$ cat src/rtl/mdu_seq_ctrl.sv
// EX-stage sequencer for the iterative multiply/divide unit: accepts an M-op,
// counts its fixed latency while stalling the pipe, strobes result valid, aborts on flush.
module mdu_seq_ctrl #(
  parameter int MUL_LAT = 4,
  parameter int DIV_LAT = 33,
  parameter int CNT_W   = 6
) (
  input  logic       clk,
  input  logic       rst_n,
  input  logic       mdu_reqE,
  input  logic [2:0] funct3E,
  input  logic       div_zeroE,
  input  logic       flush_i,
  input  logic       hold_i,
  output logic       mdu_start,
  output logic       mdu_is_div,
  output logic       mdu_abort,
  output logic       stall_mdu,
  output logic       result_validE,
  output logic       busy
);

  localparam logic [1:0] S_IDLE = 2'd0;
  localparam logic [1:0] S_RUN  = 2'd1;
  localparam logic [1:0] S_DONE = 2'd2;

  localparam logic [CNT_W-1:0] MUL_LD = CNT_W'(MUL_LAT - 1);
  localparam logic [CNT_W-1:0] DIV_LD = CNT_W'(DIV_LAT - 1);

  logic [1:0]       state_q, state_d;
  logic [CNT_W-1:0] cnt_q, cnt_d;
  logic             is_div_q, is_div_d;

  always_comb begin
    state_d       = state_q;
    cnt_d         = cnt_q;
    is_div_d      = is_div_q;
    mdu_start     = 1'b0;
    mdu_abort     = 1'b0;
    stall_mdu     = 1'b0;
    result_validE = 1'b0;
    case (state_q)
      S_IDLE: begin
        if (mdu_reqE && !flush_i) begin
          mdu_start = 1'b1;
          stall_mdu = 1'b1;
          is_div_d  = funct3E[2];
          if (funct3E[2] && div_zeroE) begin
            state_d = S_DONE;
            cnt_d   = '0;
          end else begin
            state_d = S_RUN;
            cnt_d   = funct3E[2] ? DIV_LD : MUL_LD;
          end
        end
      end
      S_RUN: begin
        if (flush_i) begin
          mdu_abort = 1'b1;
          state_d   = S_IDLE;
          cnt_d     = '0;
        end else begin
          stall_mdu = 1'b1;
          if (cnt_q == '0) state_d = S_DONE;
          else             cnt_d   = cnt_q - CNT_W'(1);
        end
      end
      S_DONE: begin
        // Hazard logic owns the freeze while hold_i keeps us here.
        if (flush_i) begin
          state_d = S_IDLE;
          cnt_d   = '0;
        end else begin
          result_validE = 1'b1;
          if (!hold_i) state_d = S_IDLE;
        end
      end
      default: begin
        state_d = S_IDLE;
        cnt_d   = '0;
      end
    endcase
    // Combinational strobes must stay low while the block is held in reset.
    if (!rst_n) begin
      mdu_start = 1'b0;
      stall_mdu = 1'b0;
    end
  end

  always_ff @(posedge clk or negedge rst_n) begin
    if (!rst_n) begin
      state_q  <= S_IDLE;
      cnt_q    <= '0;
      is_div_q <= 1'b0;
    end else begin
      state_q  <= state_d;
      cnt_q    <= cnt_d;
      is_div_q <= is_div_d;
    end
  end

  assign mdu_is_div = is_div_q;
  assign busy       = (state_q != S_IDLE);

endmodule

$ cat config.mk
export PLATFORM = ihp-sg13g2
export DESIGN_NAME = mdu_seq_ctrl
export DESIGN_NICKNAME = d
export VERILOG_FILES = /design/src/rtl/mdu_seq_ctrl.sv
export SDC_FILE = /design/constraint.sdc
export NUM_CORES = 1
export LEC_CHECK = 0
export BUFFER_PORTS_ARGS = -buffer_cell sg13g2_buf_2
export CORE_AREA = 20 20 83 86
export DETAILED_ROUTE_END_ITERATION = 6
export DIE_AREA = 0 0 103 106
export GPL_TIMING_DRIVEN = 0
export PLACE_DENSITY = 0.55
export SETUP_SLACK_MARGIN = 0.4
export SYNTH_ARGS = -nofsm -noshare
export SYNTH_HDL_FRONTEND = slang
export SYNTH_SLANG_ARGS = --single-unit
$ cat constraint.sdc
create_clock -name clk -period 2.22 [get_ports clk]
set_input_delay 0.222 -clock clk [delete_from_list [all_inputs] [get_ports clk]]
set_output_delay 0.222 -clock clk [all_outputs]
set_load 0.03 [all_outputs]
After elaboration in Yosys (flattened, before gate mapping)
Index checks and enable logic that the tools add are counted.

operators by class
  add/subtract/negate cells = 1
  equality and inequality tests = 7
  mux-type cells = 23
  reductions and logical operators = 9

operators with widths
  operator                                                            count
  6-bit 2-to-1 mux                                                    6
  6-bit case mux with 3 select lines                                  1
  2-bit 2-to-1 mux                                                    6
  3-bit inequality test, second input constant                        3
  1-bit 2-to-1 mux                                                    8
  6-bit logical NOT                                                   1
  2-bit case mux with 3 select lines                                  1
  3-bit AND reduction                                                 2
  6-bit by 1-bit subtractor with 6-bit output, second input constant  1
  2-bit inequality test, second input constant                        2
  2-bit by 1-bit == test with 1-bit output, second input constant     1
  2-bit == test, second input constant                                1
  1-bit logical AND                                                   2
  2-bit logical NOT                                                   1
  1-bit case mux with 2 select lines                                  1
  2-bit AND reduction                                                 1
  2-bit nonzero test                                                  1
  1-bit logical NOT                                                   1

word-level totals
  input port bits = 9
  bits in registers = 9

Depth between registers and ports, before layout
Gate-level depths: netlist of the first run.

  word-level depth = 5
  gate-level depth with buffers = 4
  mapped depth without buffers = 4

Worst setup path after synthesis of the first run
No wires, ideal clock.

  kind = flip-flop to output port
  start point = register state_q[1]
  end point = output port mdu_start
  buffers on the path = 0
  arrival = 801 ps
  stages on the path, launching flop included = 4
  data required time = 1998 ps
  slack = 1197 ps
  cells stage by stage = dfrbpq_1 or2_1 or2_1 nor2_1

on the way
  longest elaborated chain between the ends = 3

ends and longest elaborated chain
  what                    RTL line  text
  start, declared         30        logic [1:0] state_q, state_d;
  start signal, assigned  96        state_q <= state_d;
  2-bit logical NOT       42        case (state_q)
  1-bit 2-to-1 mux        42
  1-bit 2-to-1 mux        84        if (!rst_n) begin
  end, declared           15        output logic mdu_start,

No other way between the ends.

Worst setup path after layout of the first run
Ends and elaborated chain as after synthesis.

==> impl_metrics.yaml, run 1 <==
timing:
  final-max-slew-violation-count: 0
  setup_viol: 0
  slew-limit-headroom: 0.907
  clock_skew_ns: 0.00384
  final.min_clock_period_ns: 1.22
  fanout_violations: 0
  worst_slack_ns: 1.00
  timing.setup.tns_ns: 0
  finalHoldViolations: 0
  min_period_over_period: 0.549
  setup_repair_after_global_routing_missed_its_margin: "false"
  highest_clock_rate_mhz: 821
  max_slew.worst_pin.slew_ns: 0.233
clock_tree:
  clk_transition_reported_paths_ns: 0.06
  clock-sinks: 9
  postCtsSetupRepairBufs: 0
  cts_tree: "done"
  numCtsBuffers: 3
  cts-htree-levels: 1
  postCtsHoldBufs: 0
  worst_skew_pair.late_latency_ns: 0.16
  clock_tree.root_cell: "buf_2"
  max-clock-path-buffers: 2
  post_cts.resized_instances: 0
final_layout:
  most-common-layout-cells: "15 x buf_2, 10 x o21ai_1, 9 x dfrbpq_1"
  drive_above_1_share: 0.186
  diodes: 0
  register_area_um2: 441
  multi_input_comb_area_um2: 501
  most_common_cell_after_layout_fill_and_taps_aside: "buf_2"
  layout-area-overhead-vs-synth_pct: 16.0
  nets: 96
  filler_cells_inserted: 262
  final_core_utilization: 0.300
logic_synthesis:
  synth-seq-area-share: 0.453
  postSynthNetCount: 77
  yosys_warnings: 1
  synthesis.area_um2: 974
  synth_cell_types: 19
  avgSynthCellArea_um2: 14.3
  yosys_register_bits: 9
  synth_cells: 68
  most_used_flip_flop_cell_after_synthesis: "dfrbpq_1"
critical_path:
  crit_path_start_kind: "flip-flop"
  critical_path.top_delay_family: "simple AND/OR/NAND/NOR gates"
  timing.critical_path.cells: "buf_1 -> or2_1 -> or2_1 -> nor2_1 -> buf_2"
  worst_path_most_repeated_cell: "or2_1"
  cp_slowest_cell: "dfrbpq_1"
  timing.critical_path.required_ns: 2.00
  critical_path.endpoint_type: "output port"
  critical_path.max_fanout: 8
  crit_path_max_incr_delay_ns: 0.19
  arrival_time_of_data_at_the_critical_path_endpoint_ns: 1.00
  path_buf_inv: 2
  crit_type: "flip-flop to output port"
detailed_routing:
  antenna_left: 0
  drt_drc_violations_left: 0
  routed-via-count: 533
  first_iter_violations: 25
  detail_route.vias_per_cell: 6.20
  firstDrtPassIters: 4
  routedWlPerCell_um: 23.1
  detail_route.wirelength_um: 1990
min_path:
  type_of_the_worst_min_delay_path: "input port to asynchronous set/reset pin"
outcome:
  run_status: "complete, no violations"
placement:
  routabilityCongestion: 0.527
  io_buffer_count: 12
  post-place-ws_ns: 1.13
  place_hpwl_um: 1550
die:
  taps: 0
  initial_utilization: 0.258
  rows: 16
  floorplan.die_area_um2: 10900
  die_height_um: 106
  die_width_um: 103
  coreArea_um2: 3770
  floorplan.io_pins: 15
power:
  power_density_nw_per_um2: 565
  finalPower_mw: 0.639
  max_ir_drop_vdd_v: 0.00566
  leakage_nw: 168
grt:
  grt_first_pass_wirelength_um: 3130
  grt.total_usage: 0.0274
  grt_start_max_net_pins: 9
  grt_antenna_before_repair: 0
  first_global_vias: 507
  grt_remaining_overflow: 0
run:
  drv_cap: 0
==> cell usage after synthesis, types with 2 or more instances <==
master    number  share of area
nand2_1        8          0.060
or2_1          3          0.028
inv_1          6          0.034
a21oi_1        4          0.037
nor3_1         5          0.047
nor2_1         7          0.052
nor4_1         2          0.022
a21o_1         5          0.065
o21ai_1       10          0.093
dfrbpq_1       9           0.45
==> where the power goes <==
part | switching (mW) | total, mW | internal (mW)
clock network | 0.0377 | 0.0661 | 0.0283
registers | 0.0354 | 0.336 | 0.301
logic | 0.143 | 0.237 | 0.0940
==> cells by family after synthesis <==
family / count (synthesis) / share of synthesized area
flops: 9 / 0.453
buf+inv: 6 / 0.0335
simple gates: 32 / 0.289
xor+xnor: 1 / 0.0149
compound gates: 20 / 0.210
==> layer usage <==
layer   wire length (um)  track usage  vias to the layer above
Metal3               979       0.0451                       15
Metal5                 0            0                        -
Metal4                49            0                        0
Metal1                 -            -                      280
Metal2               961       0.0676                      238
==> path summary, 6_finish.rpt <==
kind                       slack, ns  cells past startpoint    endpoint        from
min in group clk                0.28                      3    cnt_q[5]   div_zeroE
min reg2reg                     0.29                      2  mdu_is_div  mdu_is_div
max                             1.00                      5   mdu_start  state_q[1]
min                             0.24                      1    cnt_q[5]       rst_n
max in group asynchronous       1.69                      2    cnt_q[2]       rst_n
max reg2reg                     1.17                      5    cnt_q[4]  state_q[1]
==> registers in the layout (all words and copies together), names as in the netlist <==
signal / cells
mdu_is_div: 1
cnt_q: 6
state_q: 2
==> cell type report <==
cell class | count | area share
timing repair buffer | 14 | 0.109
multi-input combinational | 53 | 0.443
inverter | 6 | 0.0289
clock inverter | 1 | 0.00482
sequential | 9 | 0.390
clock buffer | 3 | 0.0241
==> metrics by stage <==
| stage | hold WS, ns | cell area (um^2) | instances |
|---|---|---|---|
| after global routing | 0.224 | 1130 | 86 |
| after CTS | 0.232 | 1130 | 86 |
| final | 0.237 | 1130 | 86 |
| after floorplan | 0.268 | 974 | 68 |
| after global placement | 0.276 | 1080 | 80 |
| after detailed placement | 0.283 | 1100 | 82 |
No activity file was read; power rests on OpenSTA's default activity.
==> run 2, diff against run 1 <==
--- a/config.mk
+++ b/config.mk
@@ -5,6 +5,7 @@
 export SDC_FILE = /design/constraint.sdc
 export NUM_CORES = 1
 export LEC_CHECK = 0
+export ABC_AREA = 1
 export BUFFER_PORTS_ARGS = -buffer_cell sg13g2_buf_2
 export CORE_AREA = 20 20 83 86
 export DETAILED_ROUTE_END_ITERATION = 6
==> constraint.sdc (replaced) <==
create_clock -name clk -period 1.2 [get_ports clk]
set_input_delay 0.12 -clock clk [delete_from_list [all_inputs] [get_ports clk]]
set_output_delay 0.12 -clock clk [all_outputs]
set_load 0.03 [all_outputs]
==> run 2 against run 1 <==
  * First-iteration DRC count grew 110%
  * Synthesized cell count increased by 15%
  * Non-clock buffer count grew 25
==> impl_metrics.yaml, run 2 <==
clock_tree:
  cts_tree: "done"
  numCtsBuffers: 3
  cts-htree-levels: 1
  clock-sinks: 9
  max-clock-path-buffers: 2
  clock_tree.root_cell: "buf_2"
  clk_transition_reported_paths_ns: 0.06
  worst_skew_pair.late_latency_ns: 0.15
grt:
  first_global_vias: 606
  grt_start_max_net_pins: 9
  grt_remaining_overflow: 0
  grt.total_usage: 0.0307
  grt_antenna_before_repair: 0
  grt_first_pass_wirelength_um: 3620
timing:
  slew-limit-headroom: 0.905
  timing.setup.tns_ns: 0
  final.min_clock_period_ns: 0.932
  setup_repair_after_global_routing_missed_its_margin: "true"
  clock_skew_ns: 0.000219
  setup_viol: 0
  finalHoldViolations: 0
  final-max-slew-violation-count: 0
  finalHoldWorstSlack_ns: 0.142
  highest_clock_rate_mhz: 1070
  max_slew.worst_pin.slew_ns: 0.238
  min_period_over_period: 0.777
  fanout_violations: 0
critical_path:
  crit_path_start_kind: "flip-flop"
  path_buf_inv: 3
  reg2reg_slack_ns: 0.27
  timing.critical_path.cells: "nor2_2 -> buf_2 -> buf_1 -> buf_1 -> nand2_1 -> nor2_1 -> nand3_1 -> nand2_1"
  timing.critical_path.required_ns: 1.24
  critical_path.top_delay_family: "simple AND/OR/NAND/NOR gates"
  worstReg2RegStart: "state_q[0]"
  cp_slowest_cell: "dfrbpq_2"
  crit_type: "flip-flop to flip-flop"
  critical_path.reg2reg.endpoint: "cnt_q[5]"
  depth_of_the_most_critical_reg_to_reg_path: 8
  crit_path_max_incr_delay_ns: 0.21
  critical_path.endpoint_type: "flip-flop"
  arrival_time_of_data_at_the_critical_path_endpoint_ns: 0.98
  critical_path.max_fanout: 3
power:
  power.share.combinational: 0.524
  part_of_the_total_power_dissipated_in_sequential_elements: 0.401
  max_ir_drop_vdd_v: 0.00936
  leakage_nw: 152
  power_density_nw_per_um2: 1100
  switching_part_of_the_total: 0.362
  finalPower_mw: 1.56
  switching_power_mw: 0.564
  p_clk_frac: 0.075
  cell_internal_pwr_mw: 0.997
final_layout:
  most-common-layout-cells: "23 x nand2_1, 21 x buf_1, 19 x buf_2"
  layout-area-overhead-vs-synth_pct: 43.7
  nets: 131
  drive_above_1_share: 0.347
  diodes: 0
  final_core_utilization: 0.376
  max_flop_register: "cnt_q"
  largest_register_ffs: 6
  finish.instance_area_um2: 1420
  most_common_cell_after_layout_fill_and_taps_aside: "nand2_1"
placement:
  place_hpwl_um: 1520
  placed_cell_area_um2: 1130
  routabilityCongestion: 0.519
  io_buffer_count: 12
logic_synthesis:
  synth_xor_xnor_area_share: 0.0294
  yosys_warnings: 1
  dominant_combinational_cell_family_by_area_after_synthesis: "simple AND/OR/NAND/NOR gates"
  synth_simple_gate_area_frac: 0.356
  synth_top_cells_by_area: "dfrbpq_1 45%, nand2_1 18%, inv_1 7.7%"
  muxShareOfSynthArea: 0
  synthesis.area_um2: 989
  synth-seq-area-share: 0.446
  yosys_register_bits: 9
  yosysMostFrequentCell: "nand2_1"
  synth_compound_gate_area_share: 0.0917
  yosysTopAreaCellShare: 0.446
  synth_cells: 78
  avgSynthCellArea_um2: 12.7
  synth_cell_types: 14
  synth.cells.most_frequent: "25 x nand2_1, 14 x inv_1, 9 x dfrbpq_1"
  postSynthNetCount: 87
  synth_area_leader_cell: "dfrbpq_1"
  most_used_flip_flop_cell_after_synthesis: "dfrbpq_1"
detailed_routing:
  firstDrtPassIters: 4
  detail_route.vias_per_cell: 4.89
  drt_drc_violations_left: 0
  routedLengthmetal2_um: 1290
  metal3WireLength_um: 1070
  antenna_left: 0
  routed-via-count: 592
  detail_route.wirelength_um: 2390
  route.metal4.wl_um: 22
  first_iter_violations: 53
  routedWlPerCell_um: 19.7
die:
  die_width_um: 103
  floorplan.die_area_um2: 10900
  coreArea_um2: 3770
  rows: 16
  die_height_um: 106
  initial_utilization: 0.262
  taps: 0
  floorplan.io_pins: 15
min_path:
  type_of_the_worst_min_delay_path: "input port to flip-flop"
  min_from: "hold_i"
  hold_path_depth: 3
  whs_endpoint: "state_q[1]"
outcome:
  run_status: "complete, no violations"
run:
  drv_cap: 0
[run 2: cell types whose count changed in the layout (fill, tap and decap cells not counted), sizes merged, moves of 2 or more]
| cell | previous run | this run |
|---|---|---|
| a21o | 5 | 0 |
| buf | 17 | 42 |
| inv | 7 | 15 |
| nor3 | 5 | 3 |
| nand3 | 1 | 7 |
| nor2 | 7 | 5 |
| o21ai | 10 | 6 |
| or2 | 4 | 0 |
| nand2 | 8 | 26 |
| nor4 | 2 | 0 |
[run 2: worst register-to-register path, stage delays in order, from the launching register on]
cell	delay (ns)
dfrbpq_2	0.21
nor2_2	0.09
buf_2	0.11
buf_1	0.08
buf_1	0.07
nand2_1	0.07
nor2_1	0.07
nand3_1	0.09
nand2_1	0.04
[run 2: kinds of logic after synthesis]
| logic type | after synthesis |
|---|---|
| DFF | 9 |
| AOI/OAI and AO/OA | 10 |
| xor gates and xnor gates | 2 |
| and+or+nand+nor | 43 |
| buffers and inverters | 14 |
[run 2: per-stage QoR]
step           cells  setup slack, ns
3_5_place_dp      91            0.145
2_1_floorplan     78            0.291
6_report         121            0.268
5_1_grt          121            0.193
3_3_place_gp      90            0.154
4_1_cts          117            0.254
[run 2: power groups by stage]
stage                     clock, mW  sequential, mW  combinational [mW]
after global placement            0           0.636               0.519
after global routing          0.132           0.636               0.895
final                         0.117           0.626               0.818
after CTS                     0.121           0.624               0.699
after detailed placement          0           0.637               0.529
after floorplan                   0           0.640               0.387
[run 2: how the worst max path moves through the flow]
stage | to | cells after the start | slack (ns) | from
after global routing | cnt_q[0] | 7 | 0.19 | cnt_q[0]
after global placement | cnt_q[4] | 7 | 0.15 | cnt_q[0]
after floorplan | cnt_q[0] | 7 | 0.29 | cnt_q[1]
after CTS | mdu_start | 4 | 0.25 | state_q[1]
final | cnt_q[5] | 8 | 0.27 | state_q[0]
after detailed placement | cnt_q[4] | 7 | 0.14 | cnt_q[0]
[run 2: final cells by class]
type	instances	area [um^2]
Fill cell	258	2350
Timing Repair Buffer	39	345
Clock inverter	1	5.44
Multi-Input combinational cell	55	504
Clock buffer	3	27.2
Inverter	14	88.9
Sequential cell	9	450
[run 2: routing by layer]
metal	up-vias	track usage	part of all wire
Metal3	5	0.0517	0.45
Metal1	335	-	-
Metal5	-	0	0
Metal4	0	0	0.0092
Metal2	252	0.0745	0.54
[run 2: timing repair]
action                                  4_1_cts  5_1_grt
pin swaps                                     9        8
endpoints found under the setup margin       12       14
setup buffers                                22        4
gates resized for setup                       7       10
hold buffers                                  0        0
==> run 3, diff against run 2 <==
==> constraint.sdc (replaced) <==
create_clock -name clk -period 0.9 [get_ports clk]
set_input_delay 0.09 -clock clk [delete_from_list [all_inputs] [get_ports clk]]
set_output_delay 0.09 -clock clk [all_outputs]
set_load 0.03 [all_outputs]
==> run 3 against run 2 <==
  * The run now ends with negative setup slack unresolved
  * Final cell count decreased by 3.3%
  * Register-to-register slack lost 0.29 ns
  * Clock power rose by 32%
  * Power grew 31%
  * Global-route usage shrank 0.16 points
  * Non-clock buffer count shrank 4
  * Count of clock-buffer cells in the layout is the same
  * Critical path depth decreased by 3
  * Setup slack lost 0.30 ns
  * Via count is 2.0% higher
  * Worst hold slack worse by 0.030 ns
  * Largest power group unchanged
  * Highest routed layer unchanged
==> impl_metrics.yaml, run 3 (synthesis gave the netlist of run 2 again) <==
critical_path:
  critical_path.endpoint_type: "output port"
  timing.critical_path.cells: "buf_1 -> inv_2 -> nor3_2 -> buf_2 -> buf_8"
  arrival_time_of_data_at_the_critical_path_endpoint_ns: 0.84
  path_buf_inv: 4
  crit_path_start_kind: "flip-flop"
  critical_path.max_fanout: 3
  cp_slowest_cell: "dfrbpq_2"
  reg2reg_slack_ns: -0.02
  critical_path.top_delay_family: "buffers and inverters"
  crit_path_max_incr_delay_ns: 0.21
  timing.critical_path.required_ns: 0.81
  crit_type: "flip-flop to output port"
timing:
  setup_repair_after_global_routing_missed_its_margin: "true"
  finalHoldViolations: 0
  highest_clock_rate_mhz: 1070
  worst_slack_ns: -0.0343
  clock_skew_ns: 0.00796
  final.min_clock_period_ns: 0.934
  setup_viol: 6
  min_period_over_period: 1.04
  fanout_violations: 0
  max_slew.worst_pin.slew_ns: 0.228
  slew-limit-headroom: 0.909
  final-max-slew-violation-count: 0
grt:
  grt_start_max_net_pins: 9
  grt_first_pass_wirelength_um: 3490
  grt.total_usage: 0.0291
  grt_remaining_overflow: 0
  grt_antenna_before_repair: 0
  first_global_vias: 604
outcome:
  run_status: "finished with violations"
  failed_checks: "negative setup slack"
detailed_routing:
  routed-via-count: 604
  drt_drc_violations_left: 0
  firstDrtPassIters: 4
  route.metal4.wl_um: 43
  detail_route.wirelength_um: 2180
  antenna_left: 0
  routedLengthmetal2_um: 1100
  detail_route.vias_per_cell: 5.16
  first_iter_violations: 29
  routedWlPerCell_um: 18.6
  metal3WireLength_um: 1030
clock_tree:
  numCtsBuffers: 3
  max-clock-path-buffers: 2
  clock_tree.root_cell: "buf_2"
  worst_skew_pair.late_latency_ns: 0.16
  cts-htree-levels: 1
  cts_tree: "done"
  clock-sinks: 9
  postCtsHoldBufs: 0
  clk_transition_reported_paths_ns: 0.06
final_layout:
  largest_register_ffs: 6
  diodes: 0
  most-common-layout-cells: "23 x nand2_1, 17 x buf_1, 14 x buf_2"
  max_flop_register: "cnt_q"
  post_layout_cell_count: 117
  nets: 127
  layout-area-overhead-vs-synth_pct: 46.8
  most_common_cell_after_layout_fill_and_taps_aside: "nand2_1"
  drive_above_1_share: 0.376
  finish.instance_area_um2: 1450
die:
  rows: 16
  initial_utilization: 0.262
  die_width_um: 103
  floorplan.die_area_um2: 10900
  floorplan.io_pins: 15
  coreArea_um2: 3770
  taps: 0
  die_height_um: 106
placement:
  placed_cell_area_um2: 1140
  dpl.cell_count: 91
  routabilityCongestion: 0.526
  place_hpwl_um: 1530
  io_buffer_count: 12
power:
  finalPower_mw: 2.05
  max_ir_drop_vdd_v: 0.00952
  leakage_nw: 152
  power_density_nw_per_um2: 1410
min_path:
  type_of_the_worst_min_delay_path: "input port to flip-flop"
run:
  drv_cap: 0
[run 3: cell count changes in the layout (fill, tap and decap cells not counted)]
cell | before | now
buf_8 | 2 | 5
inv_2 | 4 | 6
inv_1 | 10 | 9
nor2_1 | 2 | 1
dfrbpq_1 | 4 | 5
inv_4 | 1 | 0
dfrbpq_2 | 5 | 4
a21oi_2 | 2 | 3
nor2_2 | 3 | 4
buf_4 | 0 | 2
a21oi_1 | 2 | 1
buf_2 | 19 | 14
buf_1 | 21 | 17
[run 3: worst reg2reg max path: cells and delay by family, from the launching register on]
family | cells | stage delay [ns]
DFF | 1 | 0.21
and+or+nand+nor | 3 | 0.24
AOI/OAI and AO/OA | 1 | 0.05
buffers and inverters | 4 | 0.30
[run 3: stage by stage]
step | utilization | hold WS (ns) | worst slack (ns) | TNS (ns)
4_1_cts | 0.363 | 0.112 | -0.0452 | -0.150
3_5_place_dp | 0.303 | 0.280 | -0.161 | -0.873
5_1_grt | 0.385 | 0.0996 | -0.113 | -0.885
3_3_place_gp | 0.301 | 0.277 | -0.148 | -0.832
6_report | 0.385 | 0.112 | -0.0343 | -0.128
2_1_floorplan | - | 0.187 | -0.00880 | -0.0391
[run 3: timing repair]
action,4_1_cts,5_1_grt
gates cloned,0,0
endpoints found under the setup margin,15,15
pin swaps,11,10
resized for setup,12,8
setup buffers,14,8
[run 3: layout make-up]
| cell class | count | area, um^2 |
|---|---|---|
| sequential | 9 | 448 |
| timing repair buffer | 35 | 370 |
| clock inverter | 1 | 5.44 |
| fill | 254 | 2320 |
| clock buffer | 3 | 27.2 |
| multi-input combinational | 55 | 513 |
| inverter | 14 | 87.1 |
[run 3: path summary, 6_finish.rpt]
kind	from	end	cells past startpoint
min	hold_i	state_q[1]	3
max reg2reg	state_q[1]	state_q[1]	8
min in group asynchronous	rst_n	cnt_q[4]	1
max	state_q[1]	result_validE	5
max in group asynchronous	rst_n	mdu_is_div	2
min reg2reg	cnt_q[3]	cnt_q[3]	2
[run 3: routing by layer]
layer | GRT usage | up-vias | share of wire
Metal1 | - | 326 | -
Metal2 | 0.0671 | 264 | 0.51
Metal3 | 0.0513 | 14 | 0.47
Metal4 | 0 | 0 | 0.020
Metal5 | 0 | - | 0
[run 3: where the power goes]
| part | switching (mW) | total [mW] | internal, mW |
|---|---|---|---|
| Clock | 0.0847 | 0.154 | 0.0695 |
| Combinational | 0.564 | 1.06 | 0.493 |
| Sequential | 0.0685 | 0.839 | 0.770 |
